This run uses the IHP SG13G2 PDK with a modified .lib file. The gates' delay, capacitance and power values were changed, so the results differ from those of the original IHP SG13G2. The other PDK files (.lef, .gds, wire RC) are unchanged.

`config.mk`:
```
export PLATFORM = ihp-sg13g2
export DESIGN_NAME = decodificador_obstaculos
export DESIGN_NICKNAME = d
export VERILOG_FILES = /design/src/rtl/decodificador_obstaculos.sv
export SDC_FILE = /design/constraint.sdc
export NUM_CORES = 1
export LEC_CHECK = 0
export BUFFER_PORTS_ARGS = -buffer_cell sg13g2_buf_2
export CAP_MARGIN = 25
export CELL_PAD_IN_SITES_DETAIL_PLACEMENT = 0
export CELL_PAD_IN_SITES_GLOBAL_PLACEMENT = 2
export CORE_AREA = 35 35 143 146
export DETAILED_ROUTE_END_ITERATION = 10
export DIE_AREA = 0 0 178 181
export LIB_FILES = /design/modified/sg13g2_stdcell_typ_1p20V_25C.lib
export PLACE_DENSITY_LB_ADDON = 0.1
export SETUP_SLACK_MARGIN = 0.1
export SYNTH_ARGS = -nofsm -noshare
export SYNTH_HDL_FRONTEND = slang
export SYNTH_SLANG_ARGS = --single-unit
```
`constraint.sdc`:
```
create_clock -name clk -period 7.4 [get_ports clk]
set_input_delay 0.37 -clock clk [delete_from_list [all_inputs] [get_ports clk]]
set_output_delay 0.37 -clock clk [all_outputs]
set_load 0.02 [all_outputs]
```
`src/rtl/decodificador_obstaculos.sv`:
```
// Decodes the 7-seg pattern at the hero column to an obstacle/bonus index; tracks score, lives, game over.
// Latency: one register stage (strobe at edge N -> results at N+1). No backpressure: accepts a strobe every cycle.
module decodificador_obstaculos #(
    parameter int VIDAS_INI  = 3,
    parameter int INVULN_CYC = 8,
    parameter int SCORE_W    = 10
) (
    input  logic               clk,
    input  logic               rst,
    input  logic               clear,
    input  logic               seg_valid,
    input  logic [6:0]         seg,
    input  logic [6:0]         hero_seg,
    output logic               out_valid,
    output logic [3:0]         idx,
    output logic               es_bonus,
    output logic               choque,
    output logic [SCORE_W-1:0] puntos,
    output logic [1:0]         vidas,
    output logic               game_over
);
    typedef enum logic [1:0] {JUGANDO, INVULNERABLE, FIN} estado_t;

    localparam int CNT_W = $clog2(INVULN_CYC + 1);

    estado_t            estado;
    logic [CNT_W-1:0]   cnt;
    logic [3:0]         idx_dec;
    logic               contacto;
    logic               es_obst;
    logic               es_bon;
    logic               golpe;
    logic [SCORE_W:0]   inc;
    logic [SCORE_W:0]   suma;
    logic [SCORE_W-1:0] puntos_sat;

    always_comb begin
        case (seg)
            7'b0001111: idx_dec = 4'd0;
            7'b1100011: idx_dec = 4'd1;
            7'b0111000: idx_dec = 4'd2;
            7'b0010011: idx_dec = 4'd3;
            7'b1000001: idx_dec = 4'd4;
            7'b0111111: idx_dec = 4'd5;
            7'b0110110: idx_dec = 4'd6;
            7'b0010101: idx_dec = 4'd7;
            7'b0110001: idx_dec = 4'd8;
            7'b1111110: idx_dec = 4'd9;
            7'b0110000: idx_dec = 4'd10;
            7'b1101101: idx_dec = 4'd11;
            7'b1111001: idx_dec = 4'd12;
            default:    idx_dec = 4'hF;
        endcase
    end

    assign contacto = |(seg & hero_seg);
    assign es_obst  = (idx_dec <= 4'd9);
    assign es_bon   = (idx_dec >= 4'd10) && (idx_dec <= 4'd12);
    assign golpe    = seg_valid && (estado == JUGANDO) && es_obst && contacto;

    always_comb begin
        inc = '0;
        if (es_obst && !contacto) begin
            inc = (SCORE_W+1)'(1);
        end else if (es_bon && contacto) begin
            case (idx_dec)
                4'd10:   inc = (SCORE_W+1)'(10);
                4'd11:   inc = (SCORE_W+1)'(20);
                default: inc = (SCORE_W+1)'(30);
            endcase
        end
    end

    // One extra bit catches the carry; clamp instead of wrapping.
    assign suma       = {1'b0, puntos} + inc;
    assign puntos_sat = suma[SCORE_W] ? {SCORE_W{1'b1}} : suma[SCORE_W-1:0];

    always_ff @(posedge clk or posedge rst) begin
        if (rst) begin
            estado    <= JUGANDO;
            cnt       <= '0;
            out_valid <= 1'b0;
            idx       <= 4'hF;
            es_bonus  <= 1'b0;
            choque    <= 1'b0;
            puntos    <= '0;
            vidas     <= 2'(VIDAS_INI);
            game_over <= 1'b0;
        end else if (clear) begin
            estado    <= JUGANDO;
            cnt       <= '0;
            out_valid <= 1'b0;
            idx       <= 4'hF;
            es_bonus  <= 1'b0;
            choque    <= 1'b0;
            puntos    <= '0;
            vidas     <= 2'(VIDAS_INI);
            game_over <= 1'b0;
        end else begin
            out_valid <= seg_valid;
            es_bonus  <= 1'b0;
            choque    <= 1'b0;
            if (seg_valid) begin
                idx <= idx_dec;
                if (estado != FIN) begin
                    puntos   <= puntos_sat;
                    es_bonus <= es_bon && contacto;
                end
            end
            if (golpe) begin
                choque <= 1'b1;
                vidas  <= vidas - 2'd1;
                if (vidas == 2'd1) begin
                    estado    <= FIN;
                    game_over <= 1'b1;
                    cnt       <= '0;
                end else begin
                    estado <= INVULNERABLE;
                    cnt    <= CNT_W'(INVULN_CYC);
                end
            end else if (estado == INVULNERABLE) begin
                // Leaving on the count of 1 makes the immunity window exactly INVULN_CYC strobe slots.
                if (cnt <= CNT_W'(1)) begin
                    estado <= JUGANDO;
                    cnt    <= '0;
                end else begin
                    cnt <= cnt - CNT_W'(1);
                end
            end
        end
    end
endmodule

```
`ihp-sg13g2_excerpts/config.mk`:
```
# Excerpt of ihp-sg13g2/config.mk
# The design's config.mk overrides what is set with ?=.
export DONT_USE_CELLS += \
sg13g2_lgcp_1 \
sg13g2_sighold \
sg13g2_slgcp_1 \
sg13g2_dfrbp_2
export MIN_ROUTING_LAYER    ?= Metal2
export MAX_ROUTING_LAYER    ?= Metal5
```
`ihp-sg13g2_excerpts/tech.lef`:
```
# Excerpt of ihp-sg13g2/lef/sg13g2_tech.lef
LAYER Metal1
  TYPE ROUTING ;
  DIRECTION HORIZONTAL ;
  PITCH 0.42 ;
  WIDTH 0.16 ;
END Metal1
LAYER Metal2
  TYPE ROUTING ;
  DIRECTION VERTICAL ;
  PITCH 0.48 ;
  WIDTH 0.20 ;
END Metal2
LAYER Metal3
  TYPE ROUTING ;
  DIRECTION HORIZONTAL ;
  PITCH 0.42 ;
  WIDTH 0.20 ;
END Metal3
LAYER Metal4
  TYPE ROUTING ;
  DIRECTION VERTICAL ;
  PITCH 0.48 ;
  WIDTH 0.20 ;
END Metal4
LAYER Metal5
  TYPE ROUTING ;
  DIRECTION HORIZONTAL ;
  PITCH 0.42 ;
  WIDTH 0.20 ;
END Metal5
# Excerpt of ihp-sg13g2/lef/sg13g2_stdcell.lef
SITE CoreSite
  CLASS CORE ;
  SIZE 0.48 BY 3.78 ;
END CoreSite
```
`ihp-sg13g2_excerpts/setRC.tcl`:
```
# Excerpt of ihp-sg13g2/setRC.tcl
# Resistance in kohm and capacitance in pF, per um of wire. Final timing uses extracted values instead.
set_layer_rc -layer Metal2 -resistance 2.53519E-03 -capacitance 1.69121E-04
set_layer_rc -layer Metal3 -resistance 1.54329E-03 -capacitance 1.82832E-04
set_layer_rc -layer Metal4 -resistance 6.31424E-04 -capacitance 1.66454E-04
set_layer_rc -layer Metal5 -resistance 6.84051E-04 -capacitance 8.57431E-05
set_wire_rc -signal -resistance 2.07259E-03 -capacitance 1.73072E-04
set_wire_rc -clock -resistance 2.48603E-03 -capacitance 1.44812E-04
```
`ihp-sg13g2_excerpts/modified/cells.lib`:
```
/* modified .lib: these are not the original PDK's values */
/* An excerpt, not the whole library; the values are the modified ones that the flow read. It holds,
   for a selection of cell families, the type with the most instances after synthesis of run 1. Some
   cells of the worst setup path after synthesis of run 1 are included. Some of that path's arcs
   have their delay table, with only the index points near the path's slews and loads. Of an arc's
   conditions, only those that set its delay on the path are kept. The other tables are samples, cut
   to their first index points. Everything else is left out. */
/* /design/modified/sg13g2_stdcell_typ_1p20V_25C.lib (modified) */
library (sg13g2_stdcell_typ_1p20V_25C) {
  delay_model : table_lookup;
  capacitive_load_unit (1,pf);
  leakage_power_unit : "1pW";
  time_unit : "1ns";
  voltage_unit : "1V";
  input_threshold_pct_fall : 50;
  input_threshold_pct_rise : 50;
  nom_voltage : 1.2;
  output_threshold_pct_fall : 50;
  output_threshold_pct_rise : 50;
  slew_lower_threshold_pct_fall : 20;
  slew_lower_threshold_pct_rise : 20;
  slew_upper_threshold_pct_fall : 80;
  slew_upper_threshold_pct_rise : 80;
  power_lut_template (POWER_7x7ds1) {
    variable_1 : input_transition_time;
    variable_2 : total_output_net_capacitance;
  }
  lu_table_template (TIMING_DELAY_7x7ds1) {
    variable_1 : input_net_transition;
    variable_2 : total_output_net_capacitance;
  }
  power_lut_template (passive_POWER_7x1ds1) {
    variable_1 : input_transition_time;
  }
  cell (sg13g2_a21oi_1) {
    area : 9.072;
    cell_leakage_power : 123.635;
    pin (Y) {
      direction : "output";
      function : "!((A1*A2)+B1)";
      max_capacitance : 0.3;
      internal_power () {
        related_pin : "B1";
        rise_power (POWER_7x7ds1) {
          index_1 ("0.0186, 0.0966");
          index_2 ("0.001, 0.0234, 0.039");
          values ( \
            "0.00187406, 0.00224798, 0.00221348", \
            "0.00182439, 0.00204001, 0.00208015" \
          );
        }
      }
    }
    pin (A1) {
      direction : "input";
      capacitance : 0.00424963;
    }
    pin (A2) {
      direction : "input";
      capacitance : 0.00429978;
    }
    pin (B1) {
      direction : "input";
      capacitance : 0.00405839;
    }
  }
  cell (sg13g2_a22oi_1) {
    area : 10.8486;
    pin (Y) {
      direction : "output";
      function : "!((A1*A2)+(B1*B2))";
      max_capacitance : 0.3;
      timing () {
        related_pin : "A2";
        timing_sense : negative_unate;
        timing_type : combinational;
        when : "(A1 * B1)";
        cell_fall (TIMING_DELAY_7x7ds1) {
          index_1 ("0.174, 0.3294, 0.6408");
          index_2 ("0.001, 0.0234");
          values ( \
            "0.133797, 0.288014", \
            "0.173417, 0.360928", \
            "0.228732, 0.476132" \
          );
        }
      }
    }
    pin (A1) {
      direction : "input";
      capacitance : 0.00437609;
    }
    pin (A2) {
      direction : "input";
      capacitance : 0.00436492;
    }
    pin (B1) {
      direction : "input";
      capacitance : 0.0042834;
    }
    pin (B2) {
      direction : "input";
      capacitance : 0.0042517;
    }
  }
  cell (sg13g2_and2_1) {
    area : 9.072;
    cell_leakage_power : 154.123;
    pin (X) {
      direction : "output";
      function : "(A*B)";
      max_capacitance : 0.3;
      timing () {
        related_pin : "A";
        timing_sense : positive_unate;
        timing_type : combinational;
        cell_rise (TIMING_DELAY_7x7ds1) {
          index_1 ("0.0186, 0.0966, 0.174");
          index_2 ("0.001, 0.0234, 0.039");
          values ( \
            "0.108728, 0.221534, 0.293207", \
            "0.161519, 0.275922, 0.34747", \
            "0.196162, 0.31192, 0.383839" \
          );
        }
      }
    }
    pin (A) {
      direction : "input";
      capacitance : 0.00340703;
    }
    pin (B) {
      direction : "input";
      capacitance : 0.0033984;
    }
  }
  cell (sg13g2_buf_16) {
    area : 45.36;
    pin (X) {
      direction : "output";
      function : "A";
      max_capacitance : 4.8;
      timing () {
        related_pin : "A";
        timing_sense : positive_unate;
        timing_type : combinational;
        cell_rise (TIMING_DELAY_7x7ds1) {
          index_1 ("0.0186, 0.0966");
          index_2 ("0.001, 0.3744");
          values ( \
            "0.0845141, 0.196212", \
            "0.141351, 0.254852" \
          );
        }
      }
    }
    pin (A) {
      direction : "input";
      capacitance : 0.0223354;
    }
  }
  cell (sg13g2_buf_4) {
    area : 14.5152;
    cell_leakage_power : 340.728;
    pin (X) {
      direction : "output";
      function : "A";
      max_capacitance : 1.2;
    }
    pin (A) {
      direction : "input";
      capacitance : 0.00484982;
    }
  }
  cell (sg13g2_dfrbpq_1) {
    area : 48.9888;
    cell_leakage_power : 576.883;
    pin (Q) {
      direction : "output";
      function : "IQ";
      max_capacitance : 0.3;
      timing () {
        related_pin : "CLK";
        timing_sense : non_unate;
        timing_type : rising_edge;
        cell_rise (TIMING_DELAY_7x7ds1) {
          index_1 ("0.0186, 0.0966");
          index_2 ("0.001, 0.0234");
          values ( \
            "0.214147, 0.303532", \
            "0.26562, 0.355792" \
          );
        }
      }
    }
    pin (CLK) {
      direction : "input";
      capacitance : 0.00326822;
      internal_power () {
        rise_power (passive_POWER_7x1ds1) {
          index_1 ("0.0186, 0.0966");
          values ( \
            "0.0169016, 0.0163106" \
          );
        }
      }
    }
    pin (D) {
      direction : "input";
      capacitance : 0.00167515;
    }
    pin (RESET_B) {
      direction : "input";
      capacitance : 0.00600226;
    }
    ff (IQ,IQN) {
      clear : "RESET_B'";
      clocked_on : "CLK";
      next_state : "D";
    }
  }
  cell (sg13g2_inv_1) {
    area : 5.4432;
    cell_leakage_power : 68.6735;
    pin (Y) {
      direction : "output";
      function : "!(A)";
      max_capacitance : 0.3;
      timing () {
        related_pin : "A";
        timing_sense : negative_unate;
        timing_type : combinational;
        cell_rise (TIMING_DELAY_7x7ds1) {
          index_1 ("0.0186, 0.0966");
          index_2 ("0.001, 0.0234, 0.039");
          values ( \
            "0.031464, 0.129892, 0.19605", \
            "0.0609451, 0.19489, 0.263683" \
          );
        }
      }
    }
    pin (A) {
      direction : "input";
      capacitance : 0.00326889;
    }
  }
  cell (sg13g2_mux2_1) {
    area : 18.144;
    cell_leakage_power : 246.339;
    pin (X) {
      direction : "output";
      function : "(!S*A0)+(S*A1)";
      max_capacitance : 0.3;
      timing () {
        related_pin : "A0";
        timing_sense : positive_unate;
        timing_type : combinational;
        cell_rise (TIMING_DELAY_7x7ds1) {
          index_1 ("0.0186, 0.0966");
          index_2 ("0.001, 0.0234");
          values ( \
            "0.113533, 0.215019", \
            "0.164568, 0.266532" \
          );
        }
      }
    }
    pin (A0) {
      direction : "input";
      capacitance : 0.00300299;
    }
    pin (A1) {
      direction : "input";
      capacitance : 0.00311538;
    }
    pin (S) {
      direction : "input";
      capacitance : 0.00545433;
    }
  }
  cell (sg13g2_nand2_1) {
    area : 7.2576;
    cell_leakage_power : 149.492;
    pin (Y) {
      direction : "output";
      function : "!(A*B)";
      max_capacitance : 0.3;
    }
    pin (A) {
      direction : "input";
      capacitance : 0.00323224;
    }
    pin (B) {
      direction : "input";
      capacitance : 0.00333549;
    }
  }
  cell (sg13g2_nand4_1) {
    area : 10.8864;
    pin (Y) {
      direction : "output";
      function : "!(A*B*C*D)";
      max_capacitance : 0.3;
      timing () {
        related_pin : "B";
        timing_sense : negative_unate;
        timing_type : combinational;
        cell_fall (TIMING_DELAY_7x7ds1) {
          index_1 ("0.0186, 0.0966, 0.174");
          index_2 ("0.001, 0.0234");
          values ( \
            "0.136749, 0.47846", \
            "0.186441, 0.539952", \
            "0.221829, 0.598262" \
          );
        }
      }
    }
    pin (A) {
      direction : "input";
      capacitance : 0.00321555;
    }
    pin (B) {
      direction : "input";
      capacitance : 0.00337158;
    }
    pin (C) {
      direction : "input";
      capacitance : 0.00339256;
    }
    pin (D) {
      direction : "input";
      capacitance : 0.00335926;
    }
  }
  cell (sg13g2_nor2_1) {
    area : 7.2576;
    cell_leakage_power : 142.628;
    pin (Y) {
      direction : "output";
      function : "!(A+B)";
      max_capacitance : 0.3;
    }
    pin (A) {
      direction : "input";
      capacitance : 0.00428736;
    }
    pin (B) {
      direction : "input";
      capacitance : 0.00411587;
    }
  }
  cell (sg13g2_nor2_2) {
    area : 10.8864;
    pin (Y) {
      direction : "output";
      function : "!(A+B)";
      max_capacitance : 0.3;
      timing () {
        related_pin : "B";
        timing_sense : negative_unate;
        timing_type : combinational;
        cell_rise (TIMING_DELAY_7x7ds1) {
          index_1 ("0.3294, 0.6408");
          index_2 ("0.0234, 0.039");
          values ( \
            "0.379244, 0.493371", \
            "0.493062, 0.641809" \
          );
        }
      }
    }
    pin (A) {
      direction : "input";
      capacitance : 0.00818268;
    }
    pin (B) {
      direction : "input";
      capacitance : 0.00790209;
    }
  }
  cell (sg13g2_nor2b_2) {
    area : 12.7008;
    pin (Y) {
      direction : "output";
      function : "!(A+!B_N)";
      max_capacitance : 0.6;
      timing () {
        related_pin : "B_N";
        timing_sense : positive_unate;
        timing_type : combinational;
        cell_rise (TIMING_DELAY_7x7ds1) {
          index_1 ("0.0186, 0.0966");
          index_2 ("0.001, 0.0468");
          values ( \
            "0.145331, 0.395867", \
            "0.21568, 0.466435" \
          );
        }
      }
    }
    pin (A) {
      direction : "input";
      capacitance : 0.00799703;
    }
    pin (B_N) {
      direction : "input";
      capacitance : 0.00377946;
    }
  }
  cell (sg13g2_nor4_1) {
    area : 10.8864;
    pin (Y) {
      direction : "output";
      function : "!(A+B+C+D)";
      max_capacitance : 0.3;
      timing () {
        related_pin : "A";
        timing_sense : negative_unate;
        timing_type : combinational;
        cell_rise (TIMING_DELAY_7x7ds1) {
          index_1 ("0.0966, 0.174, 0.3294");
          index_2 ("0.001, 0.0234");
          values ( \
            "0.261148, 0.756045", \
            "0.292322, 0.791767", \
            "0.334887, 0.854992" \
          );
        }
      }
    }
    pin (A) {
      direction : "input";
      capacitance : 0.00421132;
    }
    pin (B) {
      direction : "input";
      capacitance : 0.00423423;
    }
    pin (C) {
      direction : "input";
      capacitance : 0.00419099;
    }
    pin (D) {
      direction : "input";
      capacitance : 0.00399395;
    }
  }
  cell (sg13g2_o21ai_1) {
    area : 9.072;
    cell_leakage_power : 139.304;
    pin (Y) {
      direction : "output";
      function : "!((A1+A2)*B1)";
      max_capacitance : 0.3;
      timing () {
        related_pin : "A1";
        timing_sense : negative_unate;
        timing_type : combinational;
        cell_rise (TIMING_DELAY_7x7ds1) {
          index_1 ("0.0186, 0.0966");
          index_2 ("0.001, 0.0234");
          values ( \
            "0.0915729, 0.306369", \
            "0.130627, 0.350764" \
          );
        }
      }
      internal_power () {
        related_pin : "B1";
        rise_power (POWER_7x7ds1) {
          index_1 ("0.0186, 0.0966, 0.174");
          index_2 ("0.001, 0.0234");
          values ( \
            "0.00239933, 0.00312693", \
            "0.00218205, 0.00279254", \
            "0.00239212, 0.0025876" \
          );
        }
      }
    }
    pin (A1) {
      direction : "input";
      capacitance : 0.00333783;
    }
    pin (A2) {
      direction : "input";
      capacitance : 0.00330719;
    }
    pin (B1) {
      direction : "input";
      capacitance : 0.00317753;
    }
  }
  cell (sg13g2_or2_1) {
    area : 9.072;
    cell_leakage_power : 202.215;
    pin (X) {
      direction : "output";
      function : "(A+B)";
      max_capacitance : 0.3;
      timing () {
        related_pin : "A";
        timing_sense : positive_unate;
        timing_type : combinational;
        cell_rise (TIMING_DELAY_7x7ds1) {
          index_1 ("0.0186, 0.0966");
          index_2 ("0.001, 0.0234, 0.039");
          values ( \
            "0.108788, 0.236118, 0.319944", \
            "0.180514, 0.308854, 0.392782" \
          );
        }
      }
    }
    pin (A) {
      direction : "input";
      capacitance : 0.00340687;
    }
    pin (B) {
      direction : "input";
      capacitance : 0.00317003;
    }
  }
  cell (sg13g2_xnor2_1) {
    area : 14.5152;
    cell_leakage_power : 222.034;
    pin (Y) {
      direction : "output";
      function : "!(A^B)";
      max_capacitance : 0.3;
      timing () {
        related_pin : "A";
        timing_sense : non_unate;
        timing_type : combinational;
        cell_rise (TIMING_DELAY_7x7ds1) {
          index_1 ("0.0186, 0.0966, 0.174");
          index_2 ("0.001, 0.0234, 0.039");
          values ( \
            "0.0854019, 0.292672, 0.433865", \
            "0.128642, 0.343175, 0.48494", \
            "0.155504, 0.386796, 0.529786" \
          );
        }
      }
    }
    pin (A) {
      direction : "input";
      capacitance : 0.00725211;
    }
    pin (B) {
      direction : "input";
      capacitance : 0.00656392;
    }
  }
}
```
(results with the modified .lib)
# After elaboration in Yosys (flattened, before gate mapping)
# Index checks and enable logic that the tools add are counted.
[totals]
ff_bits = 26
latchBits = 0
ramBits = 0
rom_bits = 0
in_bits = 18
out_inout_bits = 20
n_memories = 0
[classes]
add_sub_neg = 3
multipliers = 0
n_div = 0
n_lt_le_gt_ge = 4
eq_ne = 18
shifts = 0
mux = 31
n_bitwise = 1
n_reduce_logical = 18
[op_table]
columns = ["op", "n"]
rows = [
  ["$pmux 4 s13", 1],
  ["$mux 10", 4],
  ["$eq 7x6->1 const B", 5],
  ["$eq 7x7->1 const B", 5],
  ["$mux 4", 7],
  ["$eq 7x5->1 const B", 2],
  ["$mux 2", 7],
  ["$add 10x11->11", 1],
  ["$mux 5", 2],
  ["$pmux 5 s2", 1],
  ["$mux 1", 9],
  ["$eq 4x4->1 const B", 2],
  ["$le 4x4->1 const B", 2],
  ["$reduce_bool 2->1", 4],
  ["$and 7x7->7", 1],
  ["$eq 7x4->1 const B", 1],
  ["$reduce_or 7->1", 1],
  ["$logic_and 1x1->1", 6],
  ["$reduce_and 2->1", 3],
  ["$reduce_bool 3->1", 2],
  ["$eq 2x1->1 const B", 2],
  ["$ge 4x4->1 const B", 1],
  ["$le 4x1->1 const B", 1],
  ["$sub 4x1->4 const B", 1],
  ["other kinds (4)", 4],
]

# Longest topological paths before layout
# Gate-level depths: netlist of run 1.
[logic_depth]
word_depth = 12
mapped_depth = 10

# Worst setup path after synthesis of run 1
# Ideal clock, no wire load.
[synth_timing]
kind = "in2reg"
from = "input port seg[0]"
to = "register puntos[4]"
setup_time_ns = 0.241
arrival_ns = 3.000
required_ns = 7.159
setup_slack_ns = 4.159
path_stages = 9
path_cell_list = "buf_16 nor2b_2 nand4_1 nor2_2 a22oi_1 a21o_2 nor3_2 nor4_1 nor4_1"
[synth_via]
elab_chain_cells = 12
elab_cells_between_ends = 33
cone_classes = "add/sub: 1; order compare: 3; eq/ne: 15; mux: 8; bitwise: 1; reduce/logical: 5"
[synth_rtl]
columns = ["item", "line_no", "source"]
rows = [
  ["start, declared", "12", "input logic [6:0] seg,"],
  ["$eq 7x7->1 (tied with other cells)", "38", "case (seg)"],
  ["$pmux 4 s13", "38", ""],
  ["$ge 4x4->1 / $le 4x4->1 (equally long branches)", "58", "assign es_bon = (idx_dec >= 4'd10) && (idx_dec <= 4'd12);"],
  ["$logic_and 1x1->1", "58", ""],
  ["$logic_and 1x1->1", "65", "end else if (es_bon && contacto) begin"],
  ["$mux 5", "65", ""],
  ["$mux 5 *", "63", "if (es_obst && !contacto) begin"],
  ["$add 10x11->11 *", "75", "assign suma = {1'b0, puntos} + inc;"],
  ["$mux 10 *", "76", "assign puntos_sat = suma[SCORE_W] ? {SCORE_W{1'b1}} : suma[SCORE_W-1:0];"],
  ["$mux 10 *", "105", "if (estado != FIN) begin"],
  ["$mux 10 *", "103", "if (seg_valid) begin"],
  ["$mux 10 *", "89", "end else if (clear) begin"],
  ["end signal, assigned", "106", "puntos <= puntos_sat;"],
  ["end, declared", "18", "output logic [SCORE_W-1:0] puntos,"],
]
# Mark *: on every way between the ends. The rest lies on a longest branch, timed or not. The select of a mux whose other input is x is not followed.
# A chain may end at the register's enable or synchronous reset.

# Final worst setup path of run 1
# Same ends and word-level chain as after synthesis.

# Cells and area after synthesis of run 1, for the excerpt's cell types
[synth_cell_usage]
columns = ["lib_cell", "n", "area_um2"]
rows = [
  ["dfrbpq_1", 26, 1273.7],
  ["a21oi_1", 26, 235.9],
  ["nand2_1", 21, 152.4],
  ["nor2_1", 21, 152.4],
  ["inv_1", 20, 108.9],
  ["o21ai_1", 17, 154.2],
  ["nand4_1", 12, 130.6],
  ["nor4_1", 12, 130.6],
  ["and2_1", 11, 99.8],
  ["a22oi_1", 7, 75.9],
  ["buf_4", 5, 72.6],
  ["buf_16", 3, 136.1],
  ["mux2_1", 3, 54.4],
  ["xnor2_1", 3, 43.5],
  ["or2_1", 3, 27.2],
  ["nor2_2", 2, 21.8],
  ["nor2b_2", 1, 12.7],
  ["types not in the excerpt (20)", 85, 958.0],
  ["all cells", 278, 3840.8],
]

# Cell delays on the worst setup path before layout of run 1
# Ideal clock, no wire load.
[synth_launch]
kind = "in2reg"
port_arrival_ns = 0.3700
[synth_arcs]
columns = ["lib_cell", "pins", "edge_in_out", "input_slew_ns", "load_cap_pF", "cell_delay_ns", "t_out_ns"]
rows = [
  ["buf_16", "A -> X", "rise -> rise", 0.0000, 0.0407, 0.0828, 0.4528],
  ["nor2b_2", "B_N -> Y", "rise -> rise", 0.0351, 0.0136, 0.2290, 0.6818],
  ["nand4_1", "B -> Y", "rise -> fall", 0.1404, 0.0150, 0.4353, 1.1172],
  ["nor2_2", "B -> Y", "fall -> rise", 0.3918, 0.0244, 0.4101, 1.5272],
  ["a22oi_1", "A2 -> Y", "rise -> fall", 0.3468, 0.0041, 0.2032, 1.7305],
  ["a21o_2", "A1 -> X", "fall -> fall", 0.1237, 0.0180, 0.2478, 1.9783],
  ["nor3_2", "B -> Y", "fall -> rise", 0.0746, 0.0336, 0.4265, 2.4048],
  ["nor4_1", "A -> Y", "rise -> fall", 0.4617, 0.0043, 0.2804, 2.6852],
  ["nor4_1", "A -> Y", "fall -> rise", 0.2019, 0.0017, 0.3149, 3.0000],
]
[synth_capture]
arrival_ns = 3.0000
required_ns = 7.1591
setup_slack_ns = 4.1591

(results with the modified .lib)
==> results.toml, run 1 <==
[drt]
wirelength_metal2_mm = 4.80
drtAntennaViolNets = 0
drt_iter0_drc = 85
dr.pass1.iters = 4
wire_per_inst_um = 27.1
via_per_inst = 6.50
drt_drc_violations_left = 0
dr_wl_metal3_mm = 3.82
drt_wl_total_mm = 8.75
metal4_length_um = 121
route.vias.total = 2098

[place]
dpl_cell_area_um2 = 4010
dp_hpwl_mm = 7.13
dpl_worst_slack_ns = 3.23
port_buffers = 37
gp_congestion = 0.491

[pwr]
switching_share_pct = 15.2
power.density_nw_per_um2 = 94.2
p_leak_nw = 585
p_seq_share_pct = 75.9
p_clk_share_pct = 15.4
comb_power_share_pct = 8.7
power.net_switching_w = 0.0000588
ir_drop_v = 0.000692
p_int_w = 0.000327

[clocking]
cts_made_buffers = 5
clk_pin_slew_ns = 0.09
clock-sinks = 26
htree_levels = 2
cts_tree = "done"
cts_resized = 0
cts-root-buf = "buf_4"
ctsHoldBuffers = 0
post_cts.repair.setup_buffers = 0
ctsLongestPathBuffers = 2
insertion_delay_ns = 0.33

[grt]
grt_pass1_wl_mm = 14.2
antenna_found_initial = 0
grt_max_degree = 9
grt_pass1_vias = 2158
gr-total-overflow = 0
grt_usage_pct = 3.74

[floorplan]
io_pins = 38
core_region_area_um2 = 11400
die_y_um = 181
initial_core_util_pct = 33.8
row_count = 28
dieWidth_um = 178
nWellTaps = 0
die_area_um2 = 32200

[cells_and_area]
drive_gt1_share_pct = 16.7
multi_input_area_um2 = 2160
final_area_um2 = 4100
register_area_um2 = 1270
antenna_cells = 0
fin_util_pct = 36.0
final_nets = 341
fillCellCount = 797
area_growth_pct = 6.66

[timing]
fmax_mhz = 260
tightest_slew_ns = 0.730
layout_min_cycle_time_ns = 3.85
setup_viol = 0
fin_ws_ns = 3.55
period_share_pct = 52.0
rsz0062_at_grt = "false"
drv_fanout = 0
max-slew-margin-rel_pct = 70.9
tns_ns = 0
finalClockSkew_ns = 0.0113
finalMaxSlewViolations = 0
finalHoldViolations = 0

[synthesis]
seq_area_frac_synth_pct = 33.2
synth_compound_area_share_pct = 16.1
ys.flop_type = "dfrbpq_1"
syn_avg_cell_area_um2 = 13.8
yosysTopAreaCell = "dfrbpq_1"
synthCells = 278
yosys_warnings = 1
synth.cell_area_um2 = 3840
ys_ff_latch = 26
synth-simple-area-share_pct = 36.4
post_synth_num_cell_types = 37
synth_xor_area_share_pct = 2.27
synth_comb_area_leader = "simple AND/OR/NAND/NOR gates"
synthTopCellsByCount = "26 x a21oi_1, 26 x dfrbpq_1, 21 x nand2_1, 21 x nor2_1, 20 x inv_1"
yosys-mux-area-fraction_pct = 1.42
synth_top_area_share_pct = 33.2
syn_nets = 296
synth.area.top_cells = "dfrbpq_1 33%, a21oi_1 6.1%, o21ai_1 4.0%, nand2_1 4.0%, nor2_1 4.0%"

[worst_hold_path]
holdPathEnd = "game_over$_DFFE_PP0P_"
hold_depth = 2
hp-class = "in -> reg"
hp-start = "clear"

[critical_path]
startpoint = "seg[0]"
r2r_slack_ns = 4.20
r2r-start = "puntos[2]$_DFFE_PP0P_"
r2r-end = "puntos[4]$_DFFE_PP0P_"
cp-start-kind = "input pin"
worst-path-max-fanout = 8
endpoint_kind = "flip-flop"
critPathKind = "in -> reg"
r2r_cells = 9
worst_ep_required_time_ns = 7.49
cp.arrival_ns = 3.94

[outcome]
status = "finished clean"

[flow_run]
maxCapViolCount = 0
==> layout by cell type (no fill, tap or decap), types with 4 or more instances in the layout <==
cell type  count
nor2_1        21
nor4_1        12
buf_2         39
a221oi_1       4
buf_1         18
nand3b_1       4
a21o_1         5
nand3_1       14
o21ai_1       17
nor3_1        15
dfrbpq_1      26
and4_1         4
and3_1         6
nor2b_1        8
a22oi_1        7
buf_4          5
a21oi_1       26
inv_1         20
nand4_1       12
nand2_1       21
and2_1        11
==> registers in the layout (all words and copies together) (netlist names) <==
| register | count |
|---|---|
| puntos | 10 |
| cnt | 4 |
| idx | 4 |
| estado | 2 |
| vidas | 2 |
| choque | 1 |
| es_bonus | 1 |
| game_over | 1 |
| out_valid | 1 |
==> power groups by stage <==
| stage | combinational, W | sequential (W) | clock (W) |
|---|---|---|---|
| floorplan | 0.0000259 | 0.000300 | 0 |
| global placement | 0.0000346 | 0.000300 | 0 |
| detailed placement | 0.0000341 | 0.000300 | 0 |
| CTS | 0.0000343 | 0.000293 | 0.0000614 |
| global route | 0.0000380 | 0.000292 | 0.0000670 |
| finish | 0.0000337 | 0.000293 | 0.0000594 |
==> worst max-delay path, cell delays in order <==
cell	delay, ns
buf_2	0.12
buf_1	0.27
nor2b_2	0.39
nand4_1	0.53
nor2_2	0.48
a22oi_1	0.23
a21o_2	0.28
nor3_2	0.56
nor4_1	0.35
nor4_1	0.36
==> logic make-up (layout without fill, tap and decap cells) <==
group,count (synthesis),in the layout
XOR/XNOR,6,6
AO/OA/AOI/OAI,61,61
AND/OR/NAND/NOR,145,145
buffers and inverters,37,82
flip-flops,26,26
multiplexers,3,3
==> final cells by class <==
class,count,area share [%]
Timing Repair Buffer,55,11.4
Clock buffer,7,2.21
Multi-Input combinational cell,215,52.7
Inverter,20,2.66
Sequential cell,26,31.1
==> per-stage QoR <==
step / instances / total power, W / hold WS, ns
final: 323 / 0.000386 / 0.344
after floorplan: 278 / 0.000326 / 0.443
after global routing: 323 / 0.000397 / 0.345
after global placement: 316 / 0.000334 / 0.430
after detailed placement: 316 / 0.000334 / 0.435
after CTS: 323 / 0.000388 / 0.359
==> routing by layer <==
metal | vias to the layer above | share of wire (%) | GRT usage (%)
Metal5 | - | 0 | 0
Metal4 | 0 | 1.4 | 0.0268
Metal3 | 25 | 44 | 5.76
Metal2 | 967 | 55 | 9.52
Metal1 | 1106 | - | -
==> how the worst max path moves through the flow <==
stage,cells past startpoint,endpoint
2_1_floorplan,9,puntos[4]$_DFFE_PP0P_
3_3_place_gp,10,puntos[3]$_DFFE_PP0P_
3_5_place_dp,10,puntos[4]$_DFFE_PP0P_
4_1_cts,10,puntos[4]$_DFFE_PP0P_
5_1_grt,10,puntos[3]$_DFFE_PP0P_
6_report,10,puntos[4]$_DFFE_PP0P_
Note: power is estimated with default switching activity, not from simulation.
==> inputs of run 2 (changes only) <==
Settings changed: ABC_AREA set to 1, CORE_AREA 35 35 143 146 to 35 35 138 141, DIE_AREA 0 0 178 181 to 0 0 173 176.
Clock period 7.4 ns to 3.2 ns, I/O delays scaled along.
(results with the modified .lib)
==> run 2 against run 1 <==
Power is 150% higher. Largest power group unchanged. Final area is 11% higher. Core utilization is 7.4 points higher. First-iteration DRC count is 34% lower. Area after synthesis is 19% lower. Largest cell class unchanged. Wire length is 11% lower. Via count is 7.8% lower. Count of clock-buffer cells in the layout stayed put. Worst hold slack worse by 0.17 ns.
==> results.toml, run 2 <==
[outcome]
status = "finished clean"

[clocking]
cts_made_buffers = 5
ctsLongestPathBuffers = 2
cts-root-buf = "buf_4"
htree_levels = 2
insertion_delay_ns = 0.33
ctsHoldBuffers = 0
clock-sinks = 26
clk_pin_slew_ns = 0.09
cts_tree = "done"

[grt]
grt_max_degree = 9
antenna_found_initial = 0
grt_usage_pct = 3.43
grt_pass1_vias = 2022
grt_pass1_wl_mm = 12.2
gr-total-overflow = 0

[floorplan]
core_region_area_um2 = 10500
io_pins = 38
row_count = 27
initial_core_util_pct = 29.6
die_area_um2 = 30400
dieWidth_um = 173
die_y_um = 176
nWellTaps = 0

[synthesis]
yosysMostFrequentCell = "inv_1"
syn_nets = 269
yosysTopAreaCell = "dfrbpq_1"
ys_ff_latch = 26
synth.cell_area_um2 = 3100
synthTopCellsByCount = "47 x inv_1, 46 x nand2_1, 33 x o21ai_1"
synth_top_area_share_pct = 41.0
yosys_warnings = 1
seq_area_frac_synth_pct = 41.0
synth.area.top_cells = "dfrbpq_1 41%, nand2_1 11%, o21ai_1 9.6%, inv_1 8.2%, nor2_1 6.5%"
synthCells = 251
post_synth_num_cell_types = 24
syn_avg_cell_area_um2 = 12.4
ys.flop_type = "dfrbpq_1"

[drt]
via_per_inst = 4.93
route.vias.total = 1934
dr.pass1.iters = 4
wire_per_inst_um = 19.8
drt_drc_violations_left = 0
drtAntennaViolNets = 0
drt_iter0_drc = 56
drt_wl_total_mm = 7.75

[critical_path]
worst_ep_required_time_ns = 3.34
cp.arrival_ns = 3.23
worst-path-max-fanout = 5
critPathKind = "in -> reg"
endpoint_kind = "flip-flop"
cp-start-kind = "input pin"

[timing]
holdWs_ns = 0.178
rsz0062_at_grt = "true"
finalHoldViolations = 0
tns_ns = 0
drv_fanout = 0
max-slew-margin-rel_pct = 79.1
tightest_slew_ns = 0.525
finalClockSkew_ns = 0.0106
setup_viol = 0
finalMaxSlewViolations = 0
layout_min_cycle_time_ns = 3.08
period_share_pct = 96.3
fmax_mhz = 324

[pwr]
p_seq_share_pct = 74.2
p_leak_nw = 489
p_int_w = 0.000800
ir_drop_v = 0.00145
switching_share_pct = 16.3
comb_power_share_pct = 11.2
power.net_switching_w = 0.000156
power.density_nw_per_um2 = 210
p_clk_share_pct = 14.6
p_total_w = 0.000957

[place]
dpl_cell_area_um2 = 3990
port_buffers = 37
dp_hpwl_mm = 6.25
gp_congestion = 0.523

[cells_and_area]
layout_commonest_cell = "buf_1"
final_nets = 410
area_growth_pct = 46.7
largest-register = "puntos"
drive_gt1_share_pct = 26.3
reg_top3 = "puntos: 10 flops, cnt: 4 flops, idx: 4 flops"
largest_reg_flops = 10
fin_util_pct = 43.4
final_cell_mix = "91 x buf_1, 42 x inv_1, 36 x buf_2"
register_area_um2 = 1270
multi_input_area_um2 = 1690
final_area_um2 = 4550
fillCellCount = 705
antenna_cells = 0

[flow_run]
maxCapViolCount = 0

[worst_hold_path]
hp-class = "in -> reg"
run 2: cell count changes in the layout (fill, tap and decap cells not counted), sizes merged, moves of 6 or more:
cell | previous run | this run
a21oi | 27 | 18
a22oi | 7 | 0
and2 | 11 | 3
and4 | 6 | 0
buf | 62 | 141
inv | 20 | 51
nand2 | 21 | 47
nand4 | 12 | 4
nor2 | 23 | 32
nor3 | 18 | 8
nor4 | 12 | 1
o21ai | 17 | 33
run 2: kinds of logic after synthesis:
family                    share of synthesized area, %
and+or+nand+nor                                   30.0
AOI/OAI and AO/OA                                 15.7
DFF                                               41.0
xor gates and xnor gates                          3.74
buffers and inverters                             9.53
run 2: metrics by stage:
step                      instances  setup WS [ns]
after floorplan                 251         -0.146
after CTS                       376          0.102
after detailed placement        361         -0.336
final                           392          0.117
after global placement          361         -0.394
after global routing            392         -0.248
run 2: worst paths after layout:
kind	from	endpoint	slack, ns	depth (start not counted)
setup / recovery	seg[1]	puntos[2]$_DFFE_PP0P_	0.12	17
hold / removal	clear	game_over$_DFFE_PP0P_	0.18	2
hold reg to reg	game_over$_DFFE_PP0P_	game_over$_DFFE_PP0P_	0.45	2
min in group asynchronous	rst	puntos[0]$_DFFE_PP0P_	0.40	2
max in group asynchronous	rst	idx[3]$_DFFE_PP1P_	1.90	4
setup reg to reg	puntos[0]$_DFFE_PP0P_	puntos[2]$_DFFE_PP0P_	0.72	9
run 2: routing by layer:
metal	track usage (%)	vias up	wire, um
Metal5	0	-	0
Metal1	-	1106	-
Metal4	0	0	71
Metal2	8.24	815	4230
Metal3	5.75	13	3450
run 2: power by group through the flow:
stage	logic [W]	registers, W	clock network [W]
detailed placement	0.0000928	0.000726	0
global placement	0.0000937	0.000726	0
CTS	0.0000948	0.000708	0.000146
floorplan	0.0000544	0.000725	0
global route	0.000123	0.000708	0.000160
finish	0.000107	0.000710	0.000140
run 2: worst max-delay path, cell delays in order:
cell	delay (ns)
buf_4	0.11
inv_4	0.05
buf_1	0.12
nand2_2	0.16
nor3_2	0.29
nor2_2	0.20
a21oi_2	0.20
inv_2	0.10
nor2_2	0.22
xor2_1	0.33
a21oi_2	0.17
o21ai_1	0.20
o21ai_1	0.20
nor2_2	0.23
buf_8	0.21
a21oi_2	0.10
o21ai_1	0.17
run 2: area by class of cell:
cell class	count	share of cell area, %
clock buffer	7	1.99
sequential	26	28.0
timing repair buffer	134	25.8
multi-input combinational	174	37.1
inverter	51	7.09
run 2: timing repair:
item | 4_1_cts | 5_1_grt
gates resized for setup | 5 | 55
endpoints found under the setup margin | 7 | 14
pin swaps | 9 | 35
setup buffers | 8 | 16
==> inputs of run 3 (changes only) <==
Settings changed: CORE_AREA 35 35 138 141 to 35 35 133 136, DIE_AREA 0 0 173 176 to 0 0 168 171.
Clock period 3.2 ns to 3.3 ns, I/O delays scaled along.
(results with the modified .lib)
==> run 3 against run 2 <==
Critical endpoint is now puntos[3]$_DFFE_PP0P_. Wire length is 0.67% higher. Die area is 5.6% lower. Core utilization is 5.4 points higher. The flow now finishes with violations (setup timing).
==> results.toml, run 3 (synthesis gave the netlist of run 2 again) <==
[outcome]
status = "complete, but fails checks"
violations = "setup timing"

[timing]
tns_ns = -0.554
holdWs_ns = 0.179
layout_min_cycle_time_ns = 3.47
period_share_pct = 105
setup_viol = 9
drv_fanout = 0
fin_ws_ns = -0.169
finalHoldViolations = 0
finalClockSkew_ns = 0.00466
max-slew-margin-rel_pct = 80.9
fmax_mhz = 288
finalMaxSlewViolations = 0
tightest_slew_ns = 0.478
rsz0062_at_grt = "true"

[grt]
grt_usage_pct = 3.56
antenna_found_initial = 0
grt_pass1_vias = 1928
gr-total-overflow = 0
grt_max_degree = 9
grt_pass1_wl_mm = 11.8

[pwr]
comb_power_share_pct = 11.1
switching_share_pct = 16.0
p_int_w = 0.000775
p_clk_share_pct = 14.4
p_leak_nw = 390
power.density_nw_per_um2 = 204
ir_drop_v = 0.00490
p_seq_share_pct = 74.5
power.net_switching_w = 0.000148

[drt]
route.vias.total = 1964
metal4_length_um = 93
drtAntennaViolNets = 0
wirelength_metal2_mm = 4.22
dr.pass1.iters = 4
dr_wl_metal3_mm = 3.49
via_per_inst = 5.01
drt_wl_total_mm = 7.80
wire_per_inst_um = 19.9
drt_iter0_drc = 93
drt_drc_violations_left = 0

[cells_and_area]
layout_commonest_cell = "buf_1"
final_cell_mix = "93 x buf_1, 43 x inv_1, 33 x o21ai_1, 33 x nand2_1, 33 x buf_2"
area_growth_pct = 45.6
drive_gt1_share_pct = 25.0
antenna_cells = 0
largest-register = "puntos"
fin_util_pct = 48.8
final_nets = 410
largest_reg_flops = 10
reg_top3 = "puntos: 10 flops, cnt: 4 flops, idx: 4 flops"
layout.cells.non_filler = 392
fillCellCount = 620

[critical_path]
r2r-end = "puntos[3]$_DFFE_PP0P_"
r2r_slack_ns = 0.65
r2r-start = "puntos[0]$_DFFE_PP0P_"
cp-start-kind = "input pin"
worst_ep_required_time_ns = 3.46
worst-path-max-fanout = 4
r2r_cells = 13
critPathKind = "in -> reg"
cp.arrival_ns = 3.63
endpoint_kind = "flip-flop"

[place]
placed_cells = 358
port_buffers = 37
gp_congestion = 0.488
dp_hpwl_mm = 6.14

[floorplan]
dieWidth_um = 168
die_area_um2 = 28700
core_region_area_um2 = 9250
io_pins = 38
row_count = 25
nWellTaps = 0
initial_core_util_pct = 33.5
die_y_um = 171

[clocking]
cts_tree = "done"
clock-sinks = 26
ctsHoldBuffers = 0
insertion_delay_ns = 0.33
htree_levels = 2
cts-root-buf = "buf_4"
clk_pin_slew_ns = 0.08
cts_made_buffers = 5
ctsLongestPathBuffers = 2

[worst_hold_path]
hold_depth = 2
hp-start = "clear"
hp-class = "in -> reg"
holdPathEnd = "game_over$_DFFE_PP0P_"

[flow_run]
maxCapViolCount = 0
==> run 3: worst max-delay path, stage by stage <==
cell and delay, ns:
buf_16 0.09, inv_8 0.04, nand3_1 0.17, buf_4 0.21
buf_8 0.13, nor3_2 0.24, nor2_2 0.20, a21oi_2 0.21
inv_2 0.11, nor2_2 0.22, xor2_1 0.38, a21oi_2 0.19
buf_1 0.16, buf_1 0.11, buf_1 0.12, buf_1 0.13
buf_1 0.13, buf_1 0.12, buf_1 0.11, xnor2_1 0.16
a21oi_1 0.12, o21ai_1 0.10
==> run 3: cell type report <==
type / count / area (um2) / area share [%]
clock buffer: 7 / 90.7 / 2.01
multi-input combinational: 174 / 1680 / 37.1
sequential: 26 / 1270 / 28.2
timing repair buffer: 134 / 1170 / 25.9
inverter: 51 / 310 / 6.86
==> run 3: worst max-delay path by stage <==
stage / start / end / slack [ns] / cells after the start
4_1_cts: seg[5] / puntos[5]$_DFFE_PP0P_ / 0.09 / 17
2_1_floorplan: seg[6] / puntos[0]$_DFFE_PP0P_ / -0.05 / 15
6_report: seg[6] / puntos[3]$_DFFE_PP0P_ / -0.17 / 22
5_1_grt: seg[6] / puntos[3]$_DFFE_PP0P_ / -0.40 / 22
3_5_place_dp: seg[2] / puntos[1]$_DFFE_PP0P_ / -0.36 / 17
3_3_place_gp: seg[6] / puntos[8]$_DFFE_PP0P_ / -0.31 / 16
==> run 3: stage by stage <==
stage / cell area [um2] / setup WS, ns / total power (W)
floorplan: 3110 / -0.0505 / 0.000756
global placement: 3970 / -0.310 / 0.000793
detailed placement: 3970 / -0.355 / 0.000793
CTS: 4130 / 0.0948 / 0.000916
global route: 4520 / -0.402 / 0.000953
finish: 4520 / -0.169 / 0.000923
==> run 3: power by group through the flow <==
stage | combinational (W) | sequential, W | clock (W)
CTS | 0.0000912 | 0.000688 | 0.000137
global placement | 0.0000900 | 0.000703 | 0
global route | 0.000117 | 0.000688 | 0.000148
detailed placement | 0.0000895 | 0.000704 | 0
floorplan | 0.0000528 | 0.000703 | 0
finish | 0.000102 | 0.000688 | 0.000133
==> run 3: repair_timing <==
| item | CTS | global route |
|---|---|---|
| setup buffers | 6 | 21 |
| endpoints found under the setup margin | 8 | 14 |
| pin swaps | 1 | 24 |
| resized for setup | 6 | 47 |
==> run 3: metal layers <==
metal	vias to the layer above	global-route usage, %	share of wire (%)
Metal4	0	0	1.2
Metal5	-	0	0
Metal2	849	8.21	54
Metal3	14	6.24	45
Metal1	1101	-	-
